This design was run with modified .lib files in place of the original ASAP7 PDK's. Gate delays, capacitances and power were changed (see the excerpt below), so these are not the results of the original ASAP7. The PDK's .lef, .gds and wire RC files are unchanged.

File: src/rtl/ahb2apb_bridge_if.sv
// rtl/ahb2apb_bridge_if.sv - AHB-Lite slave side and APB master side signals of the bridge
interface ahb2apb_bridge_if;
  logic        hwrite;
  logic        hreadyin;
  logic [1:0]  htrans;
  logic [31:0] haddr;
  logic [31:0] hwdata;
  logic [31:0] prdata;
  logic        pwrite;
  logic        penable;
  logic [2:0]  pselx;
  logic [31:0] paddr;
  logic [31:0] pwdata;
  logic        hreadyout;
  logic [1:0]  hresp;
  logic [31:0] hrdata;

  // slave: the bridge's view; master: the AHB master plus APB fabric around it
  modport slave (
    input  hwrite, hreadyin, htrans, haddr, hwdata, prdata,
    output pwrite, penable, pselx, paddr, pwdata, hreadyout, hresp, hrdata
  );

  modport master (
    output hwrite, hreadyin, htrans, haddr, hwdata, prdata,
    input  pwrite, penable, pselx, paddr, pwdata, hreadyout, hresp, hrdata
  );
endinterface

File: src/rtl/ahb2apb_bridge.sv
// rtl/ahb2apb_bridge.sv - AHB-Lite slave to APB master bridge replaying transfers as SETUP/ENABLE
module ahb2apb_bridge (
  input  logic            hclk,
  input  logic            hresetn,
  ahb2apb_bridge_if.slave bus,
  output logic [2:0]      ps,
  output logic [2:0]      ns
);

  typedef enum logic [2:0] {
    ST_IDLE     = 3'd0,
    ST_WWAIT    = 3'd1,
    ST_READ     = 3'd2,
    ST_WRITE    = 3'd3,
    ST_WRITEP   = 3'd4,
    ST_RENABLE  = 3'd5,
    ST_WENABLE  = 3'd6,
    ST_WENABLEP = 3'd7
  } state_t;

  state_t      ps_q, ns_d;
  logic [31:0] hadd1_q, hadd1_d, hadd2_q, hadd2_d, hdata1_q, hdata1_d;
  logic        hwrite_reg_q, hwrite_reg_d;
  logic [31:0] paddr_q, paddr_d, pwdata_q, pwdata_d;
  logic        pwrite_q, pwrite_d, penable_q, penable_d;
  logic        hreadyout_q, hreadyout_d;
  logic [2:0]  pselx_q, pselx_d;
  logic [2:0]  tempselx;
  logic        in_map, valid, rd_req, wr_req;

  assign in_map = (bus.haddr >= 32'h8000_0000) && (bus.haddr <= 32'h8BFF_FFFF);
  assign valid  = bus.hreadyin && ((bus.htrans == 2'b10) || (bus.htrans == 2'b11)) && in_map;
  assign rd_req = valid && !bus.hwrite;
  assign wr_req = valid && bus.hwrite;

  // Inside the map the top nibble is fixed, so bits 27:26 pick the 64 MB slave window
  always_comb begin
    tempselx = 3'b000;
    if (in_map) begin
      case (bus.haddr[27:26])
        2'b00:   tempselx = 3'b001;
        2'b01:   tempselx = 3'b010;
        2'b10:   tempselx = 3'b100;
        default: tempselx = 3'b000;
      endcase
    end
  end

  always_comb begin
    hadd1_d      = bus.haddr;
    hadd2_d      = hadd1_q;
    hdata1_d     = bus.hwdata;
    hwrite_reg_d = bus.hwrite;

    ns_d = ps_q;
    case (ps_q)
      ST_IDLE, ST_RENABLE, ST_WENABLE:
        ns_d = rd_req ? ST_READ : (wr_req ? ST_WWAIT : ST_IDLE);
      ST_WWAIT:    ns_d = valid ? ST_WRITEP : ST_WRITE;
      ST_READ:     ns_d = ST_RENABLE;
      ST_WRITEP:   ns_d = ST_WENABLEP;
      ST_WRITE:    ns_d = valid ? ST_WENABLEP : ST_WENABLE;
      ST_WENABLEP: ns_d = !hwrite_reg_q ? ST_READ : (valid ? ST_WRITEP : ST_WRITE);
      default:     ns_d = ST_IDLE;
    endcase
  end

  // Outputs are precomputed for the state being entered, so they line up with ps after the edge
  always_comb begin
    paddr_d     = paddr_q;
    pwdata_d    = pwdata_q;
    pwrite_d    = pwrite_q;
    penable_d   = penable_q;
    hreadyout_d = hreadyout_q;
    pselx_d     = pselx_q;
    case (ps_q)
      ST_IDLE, ST_RENABLE, ST_WENABLE: begin
        penable_d = 1'b0;
        if (rd_req) begin
          paddr_d     = bus.haddr;
          pwrite_d    = 1'b0;
          pselx_d     = tempselx;
          hreadyout_d = 1'b0;
        end else begin
          pselx_d     = 3'b000;
          hreadyout_d = 1'b1;
        end
      end
      ST_WWAIT: begin
        paddr_d     = hadd1_q;
        pwdata_d    = bus.hwdata;
        pwrite_d    = 1'b1;
        pselx_d     = tempselx;
        penable_d   = 1'b0;
        hreadyout_d = 1'b0;
      end
      ST_READ, ST_WRITE, ST_WRITEP: begin
        penable_d   = 1'b1;
        hreadyout_d = 1'b1;
      end
      ST_WENABLEP: begin
        // Pipelined burst: the address two beats back pairs with the data one beat back
        paddr_d     = hadd2_q;
        penable_d   = 1'b0;
        hreadyout_d = 1'b0;
        if (hwrite_reg_q) begin
          pwdata_d = hdata1_q;
          pwrite_d = 1'b1;
        end else begin
          pwrite_d = 1'b0;
        end
      end
      default: begin
        penable_d   = 1'b0;
        hreadyout_d = 1'b1;
      end
    endcase
  end

  always_ff @(posedge hclk or negedge hresetn) begin
    if (!hresetn) begin
      ps_q         <= ST_IDLE;
      hadd1_q      <= '0;
      hadd2_q      <= '0;
      hdata1_q     <= '0;
      hwrite_reg_q <= 1'b0;
      paddr_q      <= '0;
      pwdata_q     <= '0;
      pwrite_q     <= 1'b0;
      penable_q    <= 1'b0;
      hreadyout_q  <= 1'b1;
      pselx_q      <= 3'b000;
    end else begin
      ps_q         <= ns_d;
      hadd1_q      <= hadd1_d;
      hadd2_q      <= hadd2_d;
      hdata1_q     <= hdata1_d;
      hwrite_reg_q <= hwrite_reg_d;
      paddr_q      <= paddr_d;
      pwdata_q     <= pwdata_d;
      pwrite_q     <= pwrite_d;
      penable_q    <= penable_d;
      hreadyout_q  <= hreadyout_d;
      pselx_q      <= pselx_d;
    end
  end

  assign ps            = ps_q;
  assign ns            = ns_d;
  assign bus.paddr     = paddr_q;
  assign bus.pwdata    = pwdata_q;
  assign bus.pwrite    = pwrite_q;
  assign bus.penable   = penable_q;
  assign bus.pselx     = pselx_q;
  assign bus.hreadyout = hreadyout_q;
  assign bus.hresp     = 2'b00;
  assign bus.hrdata    = bus.prdata;

endmodule

File: src/flat_wrapper.sv
// flat-port wrapper written by rule: the top's interface ports become plain ports
module ahb2apb_bridge_flat 
  (hclk, hresetn, ps, ns, bus_hwrite, bus_hreadyin, bus_htrans, bus_haddr, bus_hwdata, bus_prdata, bus_pwrite, bus_penable, bus_pselx, bus_paddr, bus_pwdata, bus_hreadyout, bus_hresp, bus_hrdata);
  ahb2apb_bridge_if bus_i ();
  input  logic hclk;
  input  logic hresetn;
  output logic [2:0] ps;
  output logic [2:0] ns;
  input wire logic [$bits(bus_i.hwrite)-1:0] bus_hwrite;
  input wire logic [$bits(bus_i.hreadyin)-1:0] bus_hreadyin;
  input wire logic [$bits(bus_i.htrans)-1:0] bus_htrans;
  input wire logic [$bits(bus_i.haddr)-1:0] bus_haddr;
  input wire logic [$bits(bus_i.hwdata)-1:0] bus_hwdata;
  input wire logic [$bits(bus_i.prdata)-1:0] bus_prdata;
  output wire logic [$bits(bus_i.pwrite)-1:0] bus_pwrite;
  output wire logic [$bits(bus_i.penable)-1:0] bus_penable;
  output wire logic [$bits(bus_i.pselx)-1:0] bus_pselx;
  output wire logic [$bits(bus_i.paddr)-1:0] bus_paddr;
  output wire logic [$bits(bus_i.pwdata)-1:0] bus_pwdata;
  output wire logic [$bits(bus_i.hreadyout)-1:0] bus_hreadyout;
  output wire logic [$bits(bus_i.hresp)-1:0] bus_hresp;
  output wire logic [$bits(bus_i.hrdata)-1:0] bus_hrdata;
  assign bus_i.hwrite = bus_hwrite;
  assign bus_i.hreadyin = bus_hreadyin;
  assign bus_i.htrans = bus_htrans;
  assign bus_i.haddr = bus_haddr;
  assign bus_i.hwdata = bus_hwdata;
  assign bus_i.prdata = bus_prdata;
  assign bus_pwrite = bus_i.pwrite;
  assign bus_penable = bus_i.penable;
  assign bus_pselx = bus_i.pselx;
  assign bus_paddr = bus_i.paddr;
  assign bus_pwdata = bus_i.pwdata;
  assign bus_hreadyout = bus_i.hreadyout;
  assign bus_hresp = bus_i.hresp;
  assign bus_hrdata = bus_i.hrdata;
  ahb2apb_bridge u_core (.hclk(hclk), .hresetn(hresetn), .bus(bus_i), .ps(ps), .ns(ns));
endmodule
File: config.mk
export PLATFORM = asap7
export DESIGN_NAME = ahb2apb_bridge_flat
export DESIGN_NICKNAME = d
export VERILOG_FILES = /design/src/rtl/ahb2apb_bridge_if.sv /design/src/rtl/ahb2apb_bridge.sv /design/src/flat_wrapper.sv
export SDC_FILE = /design/constraint.sdc
export NUM_CORES = 1
export LEC_CHECK = 0
export ABC_AREA = 1
export ABC_CLOCK_PERIOD_IN_PS = 360
export BUFFER_PORTS_ARGS = -buffer_cell BUFx2_ASAP7_75t_R
export CAP_MARGIN = 20
export CORE_MARGIN = 1.2
export CORE_UTILIZATION = 45
export CORNER = WC
export CTS_BUF_LIST = BUFx8_ASAP7_75t_R
export DETAILED_ROUTE_END_ITERATION = 10
export GPL_TIMING_DRIVEN = 0
export PLACE_DENSITY = 0.73
export SYNTH_ARGS = -nofsm -noshare
export SYNTH_HDL_FRONTEND = slang
export SYNTH_SLANG_ARGS = --single-unit
export WC_NLDM_LIB_FILES = /design/modified/asap7sc7p5t_AO_RVT_SS_nldm_211120.lib /design/modified/asap7sc7p5t_INVBUF_RVT_SS_nldm_220122.lib /design/modified/asap7sc7p5t_OA_RVT_SS_nldm_211120.lib /design/modified/asap7sc7p5t_SIMPLE_RVT_SS_nldm_211120.lib /design/modified/asap7sc7p5t_SEQ_RVT_SS_nldm_220123.lib
File: constraint.sdc
# times in ps, capacitances in fF
create_clock -name hclk -period 360 [get_ports hclk]
set_clock_uncertainty 5 [all_clocks]
set_input_delay 72 -clock hclk [delete_from_list [all_inputs] [get_ports hclk]]
set_output_delay 72 -clock hclk [all_outputs]
set_load 0.5 [all_outputs]
File: asap7_excerpts/config.mk
# Excerpt of asap7/config.mk
# The design's config.mk overrides what is set with ?=.
export DONT_USE_CELLS          = *x1p*_ASAP7* *xp*_ASAP7*
export DONT_USE_CELLS          += SDF* ICG*
export MIN_ROUTING_LAYER       ?= M2
export MIN_CLK_ROUTING_LAYER   ?= M4
export MAX_ROUTING_LAYER       ?= M7
File: asap7_excerpts/tech.lef
# Excerpt of asap7/lef/asap7_tech_1x_201209.lef
LAYER M1
  TYPE ROUTING ;
  DIRECTION VERTICAL ;
  PITCH 0.036 ;
  WIDTH 0.018 ;
END M1
LAYER M2
  TYPE ROUTING ;
  DIRECTION HORIZONTAL ;
  WIDTH 0.018 ;
  PITCH 0.045 0.036 ;
END M2
LAYER M3
  TYPE ROUTING ;
  DIRECTION VERTICAL ;
  PITCH 0.036 ;
  WIDTH 0.018 ;
END M3
LAYER M4
  TYPE ROUTING ;
  DIRECTION HORIZONTAL ;
  PITCH 0.048 ;
  WIDTH 0.024 ;
END M4
LAYER M5
  TYPE ROUTING ;
  DIRECTION VERTICAL ;
  PITCH 0.048 ;
  WIDTH 0.024 ;
END M5
LAYER M6
  TYPE ROUTING ;
  DIRECTION HORIZONTAL ;
  PITCH 0.064 ;
  WIDTH 0.032 ;
END M6
LAYER M7
  TYPE ROUTING ;
  DIRECTION VERTICAL ;
  PITCH 0.064 ;
  WIDTH 0.032 ;
  TYPE ROUTING ;
  DIRECTION VERTICAL ;
END M7
# Excerpt of asap7/lef/asap7sc7p5t_28_R_1x_220121a.lef
SITE asap7sc7p5t
  CLASS CORE ;
  SIZE 0.054 BY 0.270 ;
END asap7sc7p5t
File: asap7_excerpts/setRC.tcl
# Excerpt of asap7/setRC.tcl
# Resistance in kohm and capacitance in fF, per um of wire. Final timing uses extracted values instead.
set_layer_rc -layer M2 -resistance 4.62311E-02 -capacitance 1.84542E-01
set_layer_rc -layer M3 -resistance 3.63251E-02 -capacitance 1.53955E-01
set_layer_rc -layer M4 -resistance 2.03083E-02 -capacitance 1.89434E-01
set_layer_rc -layer M5 -resistance 1.93005E-02 -capacitance 1.71593E-01
set_layer_rc -layer M6 -resistance 1.18619E-02 -capacitance 1.76146E-01
set_layer_rc -layer M7 -resistance 1.25311E-02 -capacitance 1.47030E-01
set_wire_rc -signal -resistance 3.23151E-02 -capacitance 1.73323E-01
set_wire_rc -clock -resistance 5.13971E-02 -capacitance 1.44549E-01
File: asap7_excerpts/modified/cells.lib
/* modified .lib: these are not the original PDK's values */
/* An excerpt, not the whole library; the values are the modified ones that the flow read. It holds,
   for a selection of cell families, the type with the most total area after synthesis (run 1). It
   also covers part of the worst setup path after layout (run 1). Some of that path's arcs have
   their delay table, with only the index points near the path's slews and loads. Where several
   tables fit an arc's edges, the slowest sets its delay; tables that set no delay on this path are
   left out. The other tables are samples, cut to their first index points. Units and nominal
   conditions, the same in each file, are given once. Everything else is left out. */
/* /design/modified/asap7sc7p5t_AO_RVT_SS_nldm_211120.lib (modified) */
library (asap7sc7p5t_AO_RVT_SS_nldm_211120) {
  delay_model : table_lookup;
  capacitive_load_unit (1,ff);
  leakage_power_unit : "1pW";
  time_unit : "1ps";
  voltage_unit : "1V";
  input_threshold_pct_fall : 50;
  input_threshold_pct_rise : 50;
  nom_voltage : 0.63;
  output_threshold_pct_fall : 50;
  output_threshold_pct_rise : 50;
  slew_lower_threshold_pct_fall : 10;
  slew_lower_threshold_pct_rise : 10;
  slew_upper_threshold_pct_fall : 90;
  slew_upper_threshold_pct_rise : 90;
  lu_table_template (delay_template_7x7_x1) {
    variable_1 : input_net_transition;
    variable_2 : total_output_net_capacitance;
  }
  cell (AO21x2_ASAP7_75t_R) {
    area : 0.10206;
    pin (Y) {
      direction : output;
      function : "(A1 * A2) + (B)";
      max_capacitance : 92.16;
      timing () {
        related_pin : "A2";
        timing_sense : positive_unate;
        timing_type : combinational;
        cell_fall (delay_template_7x7_x1) {
          index_1 ("10, 20");
          index_2 ("1.44, 2.88");
          values ( \
            "29.2985, 33.4668", \
            "31.4587, 35.6391" \
          );
        }
      }
    }
    pin (A1) {
      direction : input;
      capacitance : 0.406813;
      rise_capacitance : 0.406813;
      fall_capacitance : 0.401339;
    }
    pin (A2) {
      direction : input;
      capacitance : 0.418452;
      rise_capacitance : 0.418452;
      fall_capacitance : 0.41837;
    }
    pin (B) {
      direction : input;
      capacitance : 0.418928;
      rise_capacitance : 0.415962;
      fall_capacitance : 0.418928;
    }
  }
  cell (AOI21x1_ASAP7_75t_R) {
    area : 0.11664;
    leakage_power () {
      value : 3056.82;
    }
    pin (Y) {
      direction : output;
      function : "(!A1 * !B) + (!A2 * !B)";
      max_capacitance : 23.04;
    }
    pin (A1) {
      direction : input;
      capacitance : 0.813265;
      rise_capacitance : 0.80644;
      fall_capacitance : 0.813265;
    }
    pin (A2) {
      direction : input;
      capacitance : 0.699428;
      rise_capacitance : 0.699428;
      fall_capacitance : 0.697651;
    }
    pin (B) {
      direction : input;
      capacitance : 0.842417;
      rise_capacitance : 0.842417;
      fall_capacitance : 0.84075;
    }
  }
}
/* /design/modified/asap7sc7p5t_INVBUF_RVT_SS_nldm_220122.lib (modified) */
library (asap7sc7p5t_INVBUF_RVT_SS_nldm_211120) {
  lu_table_template (delay_template_7x7_x1) {
    variable_1 : input_net_transition;
    variable_2 : total_output_net_capacitance;
  }
  power_lut_template (power_template_7x7_x1) {
    variable_1 : input_transition_time;
    variable_2 : total_output_net_capacitance;
  }
  cell (BUFx3_ASAP7_75t_R) {
    area : 0.08748;
    pin (Y) {
      direction : output;
      function : "A";
      max_capacitance : 92.16;
      timing () {
        related_pin : "A";
        timing_sense : positive_unate;
        timing_type : combinational;
        cell_fall (delay_template_7x7_x1) {
          index_1 ("20, 40");
          index_2 ("1.44, 2.88");
          values ( \
            "25.2726, 28.1201", \
            "31.1129, 33.9388" \
          );
        }
      }
    }
    pin (A) {
      direction : input;
      capacitance : 0.505428;
      rise_capacitance : 0.505384;
      fall_capacitance : 0.505428;
    }
  }
  cell (BUFx6f_ASAP7_75t_R) {
    area : 0.1458;
    leakage_power () {
      value : 9674.68;
    }
    pin (Y) {
      direction : output;
      function : "A";
      max_capacitance : 184.32;
    }
    pin (A) {
      direction : input;
      capacitance : 0.962546;
      rise_capacitance : 0.962546;
      fall_capacitance : 0.961497;
    }
  }
  cell (INVx1_ASAP7_75t_R) {
    area : 0.04374;
    leakage_power () {
      value : 657.657;
    }
    pin (Y) {
      direction : output;
      function : "!A";
      max_capacitance : 46.08;
      internal_power () {
        related_pin : "A";
        rise_power (power_template_7x7_x1) {
          index_1 ("5, 10, 20");
          index_2 ("0.72, 1.44, 2.88");
          values ( \
            "0.0728676, 0.0739925, 0.0747921", \
            "0.0707846, 0.0723879, 0.0733306", \
            "0.0683978, 0.0695063, 0.0706876" \
          );
        }
      }
    }
    pin (A) {
      direction : input;
      capacitance : 0.572978;
      rise_capacitance : 0.572978;
      fall_capacitance : 0.572331;
    }
  }
  cell (INVx2_ASAP7_75t_R) {
    area : 0.05832;
    pin (Y) {
      direction : output;
      function : "!A";
      max_capacitance : 92.16;
      timing () {
        related_pin : "A";
        timing_sense : negative_unate;
        timing_type : combinational;
        cell_fall (delay_template_7x7_x1) {
          index_1 ("40, 80");
          index_2 ("1.44, 2.88, 5.76");
          values ( \
            "13.3281, 17.8094, 24.5779", \
            "17.9919, 24.3601, 33.7791" \
          );
        }
      }
    }
    pin (A) {
      direction : input;
      capacitance : 1.09827;
      rise_capacitance : 1.09827;
      fall_capacitance : 1.09657;
    }
  }
}
/* /design/modified/asap7sc7p5t_OA_RVT_SS_nldm_211120.lib (modified) */
library (asap7sc7p5t_OA_RVT_SS_nldm_211120) {
  lu_table_template (delay_template_7x7_x1) {
    variable_1 : input_net_transition;
    variable_2 : total_output_net_capacitance;
  }
  power_lut_template (power_template_7x7_x1) {
    variable_1 : input_transition_time;
    variable_2 : total_output_net_capacitance;
  }
  cell (OAI21x1_ASAP7_75t_R) {
    area : 0.11664;
    leakage_power () {
      value : 3417.49;
    }
    pin (Y) {
      direction : output;
      function : "(!A1 * !A2) + (!B)";
      max_capacitance : 46.08;
      timing () {
        related_pin : "B";
        timing_sense : negative_unate;
        timing_type : combinational;
        when : "(!A1 * A2)";
        cell_fall (delay_template_7x7_x1) {
          index_1 ("20, 40, 80");
          index_2 ("1.44, 2.88");
          values ( \
            "14.1276, 18.7213", \
            "18.4297, 23.701", \
            "24.4403, 31.4729" \
          );
        }
      }
      internal_power () {
        related_pin : "B";
        when : "(!A1 * A2)";
        rise_power (power_template_7x7_x1) {
          index_1 ("5, 10");
          index_2 ("0.72, 1.44, 2.88");
          values ( \
            "0.327994, 0.332098, 0.335699", \
            "0.322164, 0.326259, 0.332065" \
          );
        }
      }
    }
    pin (A1) {
      direction : input;
      capacitance : 0.976828;
      rise_capacitance : 0.976828;
      fall_capacitance : 0.967556;
    }
    pin (A2) {
      direction : input;
      capacitance : 0.830649;
      rise_capacitance : 0.830649;
      fall_capacitance : 0.828874;
    }
    pin (B) {
      direction : input;
      capacitance : 1.10918;
      rise_capacitance : 1.10831;
      fall_capacitance : 1.10918;
    }
  }
}
/* /design/modified/asap7sc7p5t_SIMPLE_RVT_SS_nldm_211120.lib (modified) */
library (asap7sc7p5t_SIMPLE_RVT_SS_nldm_211120) {
  lu_table_template (delay_template_7x7_x1) {
    variable_1 : input_net_transition;
    variable_2 : total_output_net_capacitance;
  }
  cell (AND3x1_ASAP7_75t_R) {
    area : 0.08748;
    leakage_power () {
      value : 2080.76;
    }
    pin (Y) {
      direction : output;
      function : "(A * B * C)";
      max_capacitance : 46.08;
    }
    pin (A) {
      direction : input;
      capacitance : 0.422474;
      rise_capacitance : 0.421225;
      fall_capacitance : 0.422474;
    }
    pin (B) {
      direction : input;
      capacitance : 0.393572;
      rise_capacitance : 0.393572;
      fall_capacitance : 0.386528;
    }
    pin (C) {
      direction : input;
      capacitance : 0.392964;
      rise_capacitance : 0.392964;
      fall_capacitance : 0.384558;
    }
  }
  cell (AND3x4_ASAP7_75t_R) {
    area : 0.20412;
    pin (Y) {
      direction : output;
      function : "(A * B * C)";
      max_capacitance : 184.32;
      timing () {
        related_pin : "A";
        timing_sense : positive_unate;
        timing_type : combinational;
        cell_fall (delay_template_7x7_x1) {
          index_1 ("10, 20, 40");
          index_2 ("2.88, 5.76");
          values ( \
            "31.7933, 36.28", \
            "34.7261, 39.2076", \
            "41.1258, 45.5914" \
          );
        }
      }
    }
    pin (A) {
      direction : input;
      capacitance : 0.715831;
      rise_capacitance : 0.715472;
      fall_capacitance : 0.715831;
    }
    pin (B) {
      direction : input;
      capacitance : 0.683483;
      rise_capacitance : 0.683483;
      fall_capacitance : 0.658154;
    }
    pin (C) {
      direction : input;
      capacitance : 0.708016;
      rise_capacitance : 0.708016;
      fall_capacitance : 0.681098;
    }
  }
  cell (NAND2x1_ASAP7_75t_R) {
    area : 0.08748;
    leakage_power () {
      value : 1907.21;
    }
    pin (Y) {
      direction : output;
      function : "(!A) + (!B)";
      max_capacitance : 46.08;
      timing () {
        related_pin : "A";
        timing_sense : negative_unate;
        timing_type : combinational;
        cell_rise (delay_template_7x7_x1) {
          index_1 ("5, 10");
          index_2 ("0.72, 1.44, 2.88");
          values ( \
            "17.2097, 22.6666, 33.3506", \
            "19.1, 24.6038, 35.3321" \
          );
        }
      }
    }
    pin (A) {
      direction : input;
      capacitance : 0.813911;
      rise_capacitance : 0.813911;
      fall_capacitance : 0.78533;
    }
    pin (B) {
      direction : input;
      capacitance : 0.813511;
      rise_capacitance : 0.81343;
      fall_capacitance : 0.813511;
    }
  }
  cell (NOR2x1_ASAP7_75t_R) {
    area : 0.08748;
    leakage_power () {
      value : 2326.35;
    }
    pin (Y) {
      direction : output;
      function : "(!A * !B)";
      max_capacitance : 46.08;
      timing () {
        related_pin : "A";
        timing_sense : negative_unate;
        timing_type : combinational;
        cell_rise (delay_template_7x7_x1) {
          index_1 ("5, 10");
          index_2 ("0.72, 1.44");
          values ( \
            "14.6419, 19.5245", \
            "16.3556, 21.2745" \
          );
        }
      }
    }
    pin (A) {
      direction : input;
      capacitance : 0.949607;
      rise_capacitance : 0.922223;
      fall_capacitance : 0.949607;
    }
    pin (B) {
      direction : input;
      capacitance : 0.965211;
      rise_capacitance : 0.965211;
      fall_capacitance : 0.96347;
    }
  }
  cell (OR3x1_ASAP7_75t_R) {
    area : 0.08748;
    leakage_power () {
      value : 1141.65;
    }
    pin (Y) {
      direction : output;
      function : "(A) + (B) + (C)";
      max_capacitance : 46.08;
      timing () {
        related_pin : "A";
        timing_sense : positive_unate;
        timing_type : combinational;
        cell_rise (delay_template_7x7_x1) {
          index_1 ("5, 10, 20");
          index_2 ("0.72, 1.44");
          values ( \
            "14.4381, 18.0958", \
            "15.747, 19.4227", \
            "18.3573, 22.0135" \
          );
        }
      }
    }
    pin (A) {
      direction : input;
      capacitance : 0.450327;
      rise_capacitance : 0.450327;
      fall_capacitance : 0.44972;
    }
    pin (B) {
      direction : input;
      capacitance : 0.41894;
      rise_capacitance : 0.413533;
      fall_capacitance : 0.41894;
    }
    pin (C) {
      direction : input;
      capacitance : 0.419368;
      rise_capacitance : 0.412042;
      fall_capacitance : 0.419368;
    }
  }
  cell (TIEHIx1_ASAP7_75t_R) {
    area : 0.04374;
    leakage_power () {
      value : 2.12162;
    }
    pin (H) {
      direction : output;
      function : "1";
    }
  }
}
/* /design/modified/asap7sc7p5t_SEQ_RVT_SS_nldm_220123.lib (modified) */
library (asap7sc7p5t_SEQ_RVT_SS_nldm_220123) {
  lu_table_template (delay_template_7x7) {
    variable_1 : input_net_transition;
    variable_2 : total_output_net_capacitance;
  }
  power_lut_template (passive_power_template_7x1) {
    variable_1 : input_transition_time;
  }
  cell (DFFASRHQNx1_ASAP7_75t_R) {
    area : 0.37908;
    leakage_power () {
      value : 5886.45;
    }
    pin (QN) {
      direction : output;
      function : "IQN";
      max_capacitance : 46.08;
      timing () {
        related_pin : "CLK";
        timing_sense : non_unate;
        timing_type : rising_edge;
        cell_rise (delay_template_7x7) {
          index_1 ("20, 40");
          index_2 ("1.44, 2.88, 5.76");
          values ( \
            "97.1459, 111.839, 136.162", \
            "104.691, 119.381, 143.712" \
          );
        }
      }
    }
    pin (CLK) {
      direction : input;
      capacitance : 0.433982;
      rise_capacitance : 0.433982;
      fall_capacitance : 0.433396;
      internal_power () {
        when : "(!D * !RESETN * !SETN * !QN)";
        rise_power (passive_power_template_7x1) {
          index_1 ("5, 10");
          values ( \
            "0.248354, 0.246514" \
          );
        }
      }
    }
    pin (D) {
      direction : input;
      capacitance : 0.527811;
      rise_capacitance : 0.527811;
      fall_capacitance : 0.521693;
    }
    pin (RESETN) {
      direction : input;
      capacitance : 0.704025;
      rise_capacitance : 0.704025;
      fall_capacitance : 0.701066;
    }
    pin (SETN) {
      direction : input;
      capacitance : 1.02641;
      rise_capacitance : 1.02641;
      fall_capacitance : 1.0259;
    }
    ff (IQN,IQNN) {
      clear : "!SETN";
      clocked_on : "CLK";
      next_state : "!D";
      preset : "!RESETN";
    }
  }
}
# results with the modified .lib
Cells and area after synthesis (run 1), for the excerpt's cell types:

Instances and area
* DFFASRHQNx1: count 170, area 64.444 sq um
* OAI21x1: count 69, area 8.048 sq um
* INVx1: count 113, area 4.943 sq um
* BUFx6f: count 32, area 4.666 sq um
* AOI21x1: count 33, area 3.849 sq um
* NOR2x1: count 38, area 3.324 sq um
* NAND2x1: count 37, area 3.237 sq um
* BUFx3: count 15, area 1.312 sq um
* AND3x1: count 8, area 0.700 sq um
* OR3x1: count 3, area 0.262 sq um
* INVx2: count 4, area 0.233 sq um
* TIEHIx1: count 1, area 0.044 sq um
* other types (12): count 164, area 16.534 sq um
* all cells: count 687, area 111.595 sq um

Cell delays on the worst setup path of the routed design (run 1):

Loads are pin plus wire capacitance. Wire resistance can move a delay away from a plain table lookup.

* kind: reg-to-output
* clock arrival at the launching flip-flop: 71.7 ps

Arc by arc
* DFFASRHQNx1: pins CLK->QN, edges rise->rise, input wire delay 0.0 ps, slew at the input 22.2 ps, fanout 4, load 3.03 fF, arc delay 113.8 ps, output arrival 185.4 ps
* INVx2: pins A->Y, edges rise->fall, input wire delay 0.4 ps, slew at the input 70.8 ps, fanout 2, load 1.99 fF, arc delay 19.1 ps, output arrival 205.0 ps
* AND3x4: pins A->Y, edges fall->fall, input wire delay 0.2 ps, slew at the input 20.9 ps, fanout 4, load 4.15 fF, arc delay 36.8 ps, output arrival 241.9 ps
* AO21x2: pins A2->Y, edges fall->fall, input wire delay 0.3 ps, slew at the input 19.2 ps, fanout 2, load 2.84 fF, arc delay 35.1 ps, output arrival 277.3 ps
* BUFx12f: pins A->Y, edges fall->fall, input wire delay 0.5 ps, slew at the input 20.0 ps, fanout 2, load 2.96 fF, arc delay 22.9 ps, output arrival 300.8 ps
* BUFx12f: pins A->Y, edges fall->fall, input wire delay 0.5 ps, slew at the input 8.7 ps, fanout 3, load 3.59 fF, arc delay 19.8 ps, output arrival 321.1 ps
* AOI22x1: pins A1->Y, edges fall->rise, input wire delay 0.6 ps, slew at the input 9.2 ps, fanout 1, load 1.25 fF, arc delay 17.3 ps, output arrival 338.9 ps
* OAI21x1: pins B->Y, edges rise->fall, input wire delay 0.1 ps, slew at the input 28.3 ps, fanout 2, load 1.62 fF, arc delay 16.5 ps, output arrival 355.5 ps
* BUFx3: pins A->Y, edges fall->fall, input wire delay 0.2 ps, slew at the input 20.5 ps, fanout 1, load 0.81 fF, arc delay 24.2 ps, output arrival 379.9 ps

* arrival time: 380.0 ps
* data required time: 283.0 ps
* slack: -97.0 ps

# results with the modified .lib
==> impl_metrics.tcl, run 1 <==
set metrics [dict create \
    ir_drop_mv 5.07 \
    core-area_um2 241 \
    worst_pin_slew_ps 127 \
    path_common_cell "BUFx12f" \
    synthArstFlopShare 1.00 \
    root_buffer "BUFx8" \
    m2_usage 0.191 \
    required_ps 283 \
    placedCellCount 1149 \
    drtIter0Drc 139 \
    crit_cells 8 \
    leakage_nw 2390 \
    cts_tree "built" \
    vias 7452 \
    powerDensity_nw_per_um2 14000 \
    synth_top_area_share 0.577 \
    synth_top_cell_by_area "DFFASRHQNx1" \
    synthDistinctLibCells 24 \
    syn_area_um2 112 \
    finalCriticalPeriod_ps 457 \
    fillers 1291 \
    finalInstanceArea_um2 149 \
    violations "setup timing" \
    worstSetupStartpointType "flop" \
    cpPeakStageDelay_ps 114 \
    hp-class "in2async" \
    synth_warnings 1 \
    die_w_um 18.1 \
    dp_hpwl_um 1660 \
    synth_area_leaders "DFFASRHQNx1 (58%), OAI21x1 (7.2%), INVx1 (4.4%)" \
    rows 57 \
    grt_overflow 0 \
    setup_viol 32 \
    finalHoldViolations 0 \
    r2r_cells 10 \
    final.period_utilization 1.27 \
    use_m3 0.167 \
    grt_pass1_wl_um 3590 \
    die_height_um 18.1 \
    clk_latency_ps 74 \
    finalSetupTns_ps -676 \
    path_class "reg2out" \
    drc 0 \
    clock_sinks 170 \
    placed_area_um2 136 \
    grtUsageTotal 0.0847 \
    syn2layout_area_growth_pct 33.7 \
    gr-usage-m4 0.0305 \
    path_buf_inv 4 \
    critPathCaptureType "output port" \
    syn_area_per_cell_um2 0.162 \
    antenna_left 0 \
    cp_top_family "flip-flops" \
    wl_per_cell_um 1.84 \
    finalNonFillerCells 1245 \
    relSlewSlack 0.604 \
    ys_seq_area_frac 0.577 \
    crit_chain "INVx2 -> AND3x4 -> AO21x2 -> BUFx12f -> BUFx12f -> AOI22x1 -> OAI21x1 -> BUFx3" \
    synthFlopType "DFFASRHQNx1" \
    ios 212 \
    pre_cts_ws_ps -87.9 \
    fmax_mhz 2190 \
    crit_start "u_core.ps[2]$_DFF_PN0_" \
    synthCells 687 \
    first_pass_iters 3 \
    initial_utilization 0.463 \
    viasPerCell 5.99 \
    fin_ws_ps -97.0 \
    cts_max_level 4 \
    clk_transition_reported_paths_ps 24 \
    final_common_cell "BUFx2" \
    grt_pass1_vias 7202 \
    critPathMaxFanout 4 \
    finalMaxSlewViolations 0 \
    cts_buffer_depth 2 \
    ys_ff_latch 170 \
    mostFrequentLayoutCells "BUFx2 (276), DFFASRHQNx1 (170), TIEHIx1 (170)" \
    portBuffers 176 \
    die-area_um2 329 \
    status "complete, but fails checks" \
    slowest_stage "DFFASRHQNx1" \
    cts_buffers 17 \
    critPathArrivalTime_ps 380 \
    grt_max_degree 66 \
    fin_nets 1220 \
    maxCapViolCount 0 \
    gp_congestion 0.531 \
    drive_gt1_frac 0.386 \
    antenna-diode-count 0 \
    p_total_mw 2.08 \
    routed_wl_um 2290 \
    rsz0062_at_grt "true" \
    r2r_start "u_core.ps[2]$_DFF_PN0_" \
    grt.busiest_layer "M2" \
]
==> logic make-up after synthesis <==
logic type	Yosys count	share of synthesized area
compound gates	208	0.213
simple gates	88	0.0690
flops	170	0.577
buf+inv	219	0.140
other cells	2	0.000784
==> power by group <==
part / total, mW / leakage, nW / switching (mW) / internal (mW)
clock: 0.299 / 117 / 0.172 / 0.128
combinational: 1.10 / 1670 / 0.526 / 0.570
sequential: 0.687 / 604 / 0.0595 / 0.627
total: 2.08 / 2390 / 0.757 / 1.32
==> stage by stage <==
step	hold WS, ps	utilization
2_1_floorplan	20.3	-
3_3_place_gp	70.0	0.561
3_5_place_dp	70.2	0.565
4_1_cts	7.64	0.621
5_1_grt	4.94	0.619
6_report	7.33	0.619
==> flip-flops by register name, indices dropped and copies added, names as in the netlist, 3 cells and up <==
name and cells:
u_core.bus.pselx 3, u_core.hdata1_q 32, u_core.hadd1_q 32, u_core.hadd2_q 32
u_core.bus.paddr 32, u_core.ps 3, u_core.bus.pwdata 32
==> what timing repair did <==
item | 4_1_cts | 5_1_grt
gates cloned | 4 | 4
endpoints found under the setup margin | 71 | 72
pin swaps | 3 | 24
gates resized for setup | 51 | 51
setup buffers | 13 | 13
endpoints found under the hold margin | 115 | 0
hold buffers | 66 | 0
==> metal layers <==
| metal | routed length [µm] | part of all wire |
|---|---|---|
| M2 | 801 | 0.35 |
| M3 | 1100 | 0.48 |
| M4 | 267 | 0.12 |
| M5 | 114 | 0.050 |
| M6 | 0 | 0 |
| M7 | 0 | 0 |
==> Yosys cell counts, types with 3 or more instances <==
cell type and number:
BUFx3 15, AND3x1 8, OR3x1 3, OA21x2 34, AO21x1 37, INVx1 113
INVx2 4, AOI21x1 33, BUFx6f 32, OAI21x1 69, NAND2x1 37, OA22x2 3
DFFASRHQNx1 170, NOR2x1 38, OAI22x1 29, BUFx2 50
==> worst paths after layout <==
path	to	slack, ps
max	ns[0]	-97
min reg2reg	u_core.hadd2_q[30]$_DFF_PN0_	70
max in group asynchronous	u_core.bus.hreadyout$_DFF_PN1_	180
min in group hclk	u_core.hadd1_q[7]$_DFF_PN0_	9
max reg2reg	u_core.bus.pwdata[6]$_DFFE_PN0P_	-34
min	u_core.bus.pwdata[23]$_DFFE_PN0P_	7
==> final cells by class <==
class / instances / area, µm² / share of cell area
Multi-Input combinational cell: 296 / 32.4 / 0.217
Sequential cell: 170 / 64.4 / 0.432
Clock inverter: 15 / 2.26 / 0.0151
Tie cell: 172 / 7.52 / 0.0504
Clock buffer: 17 / 2.97 / 0.0199
Tap cell: 114 / 3.32 / 0.0223
Timing Repair Buffer: 276 / 22.8 / 0.153
Buffer: 67 / 8.12 / 0.0544
Inverter: 118 / 5.38 / 0.0360
==> worst register-to-register path: stages, from the launching register on <==
cell	delay, ps
DFFASRHQNx1	114
INVx2	20
AND3x4	37
AO21x2	35
BUFx12f	23
BUFx3	22
BUFx6f	22
BUFx12f	25
BUFx3	25
NOR2x1	13
AO21x1	20
Note: power is estimated with default switching activity, not from simulation.
==> run 2: changes to the inputs <==
==> constraint.sdc (replaced) <==
# times in ps, capacitances in fF
create_clock -name hclk -period 360 [get_ports hclk]
set_clock_uncertainty 5 [all_clocks]
set_input_delay 36 -clock hclk [delete_from_list [all_inputs] [get_ports hclk]]
set_output_delay 36 -clock hclk [all_outputs]
set_load 0.5 [all_outputs]
# results with the modified .lib
==> impl_metrics.tcl, run 2 (synthesis results as in run 1) <==
set metrics [dict create \
    status "complete, but fails checks" \
    violations "setup timing" \
    cp_top_family "flip-flops" \
    syn2layout_area_growth_pct 43.9 \
    path_class "reg2out" \
    dp_hpwl_um 1680 \
    maxCapViolCount 0 \
    clk_transition_reported_paths_ps 24 \
    reg2reg_to "u_core.bus.pwdata[17]$_DFFE_PN0P_" \
    root_buffer "BUFx8" \
    grt_max_degree 67 \
    finalCriticalPeriod_ps 414 \
    r2r_cells 8 \
    grt_overflow 0 \
    grtUsageTotal 0.0910 \
    initial_utilization 0.463 \
    ios 212 \
    fmax_mhz 2410 \
    die-area_um2 329 \
    die_w_um 18.1 \
    die_height_um 18.1 \
    p_total_mw 2.17 \
    path_common_cell "BUFx12f" \
    core-area_um2 241 \
    gp_congestion 0.539 \
    finalInstanceArea_um2 161 \
    required_ps 319 \
    fin_nets 1374 \
    cts_tree "built" \
    finalSetupTns_ps -416 \
    relSlewSlack 0.634 \
    grt_pass1_wl_um 3870 \
    worstHoldEndpoint "u_core.hadd1_q[26]$_DFF_PN0_" \
    finalHoldViolations 0 \
    placed_area_um2 136 \
    drtIter0Drc 127 \
    critPathCaptureType "output port" \
    crit_cells 8 \
    leakage_nw 2650 \
    critPathMaxFanout 4 \
    viasPerCell 5.90 \
    path_buf_inv 4 \
    hold_ws_ps 2.78 \
    finalMaxSlewViolations 0 \
    final.period_utilization 1.15 \
    wl_per_cell_um 1.76 \
    grt_pass1_vias 8024 \
    first_pass_iters 3 \
    critPathArrivalTime_ps 373 \
    powerDensity_nw_per_um2 13500 \
    holdCritStartpoint "bus_haddr[26]" \
    vias 8253 \
    antenna-diode-count 0 \
    antenna_left 0 \
    routed_wl_um 2460 \
    fin_ws_ps -54.2 \
    final_common_cell "BUFx2" \
    setup_viol 23 \
    cts_buffers 17 \
    hp-class "in2reg" \
    r2r_start "u_core.ps[2]$_DFF_PN0_" \
    crit_chain "INVx2 -> AND3x4 -> AO21x2 -> BUFx12f -> BUFx12f -> AOI22x1 -> OAI21x1 -> BUFx3" \
    cts_buffer_depth 2 \
    portBuffers 176 \
    mostFrequentLayoutCells "BUFx2 (402), DFFASRHQNx1 (170), TIEHIx1 (170)" \
    crit_start "u_core.ps[2]$_DFF_PN0_" \
    reg2reg_setup_slack_ps -15 \
    clk_latency_ps 75 \
    worstSetupStartpointType "flop" \
    drive_gt1_frac 0.454 \
    hold_depth 3 \
    cts_max_level 4 \
    rsz0062_at_grt "true" \
    rows 57 \
    drc 0 \
    cpPeakStageDelay_ps 108 \
    clock_sinks 170 \
    slowest_stage "DFFASRHQNx1" \
    worst_pin_slew_ps 117 \
    ir_drop_mv 5.46 \
]
-- run 2: timing repair --
action	4_1_cts	5_1_grt
pin swaps	1	6
endpoints found under the hold margin	143	0
hold buffers	196	0
setup endpoints to repair	71	72
cloned	0	2
setup buffers	13	10
-- run 2: cell type report --
class                           count  area (µm²)
Fill cell                        1161        80.4
Multi-Input combinational cell    296        32.0
Tie cell                          172        7.52
Clock inverter                     14        2.25
Sequential cell                   170        64.4
Buffer                             98        11.7
Timing Repair Buffer              399        30.9
Tap cell                          114        3.32
Inverter                          118        5.34
Clock buffer                       18        3.15
-- run 2: through the flow --
stage	worst slack (ps)	util	instances
after CTS	-74.3	0.655	1389
after global routing	-67.9	0.666	1399
after detailed placement	-55.6	0.565	1149
after global placement	-281	0.561	1147
final	-54.2	0.666	1399
after floorplan	-0.821	-	857
-- run 2: routing by layer --
metal,vias to the layer above,wire length [µm],global-route usage
M1,3103,-,-
M2,4483,824,0.193
M3,538,1240,0.190
M4,129,273,0.0340
M5,0,121,0.0290
M6,0,0,0
M7,-,0,0
-- run 2: tightest hold or removal path, stage by stage --
cell	delay, ps
BUFx2	19
BUFx2	24
BUFx2	26
-- run 2: where the power goes --
group | switching, mW | total (mW) | internal [mW]
Sequential | 0.0558 | 0.683 | 0.627
Combinational | 0.540 | 1.18 | 0.634
Clock | 0.172 | 0.306 | 0.134
Total | 0.767 | 2.17 | 1.40
-- run 2: how the worst max path moves through the flow --
stage,end,slack (ps)
after floorplan,u_core.bus.pwdata[10]$_DFFE_PN0P_,-0.8
after global placement,u_core.bus.hreadyout$_DFF_PN1_,-281
after detailed placement,ns[1],-56
after CTS,ns[0],-74
after global routing,ns[0],-68
final,ns[0],-54
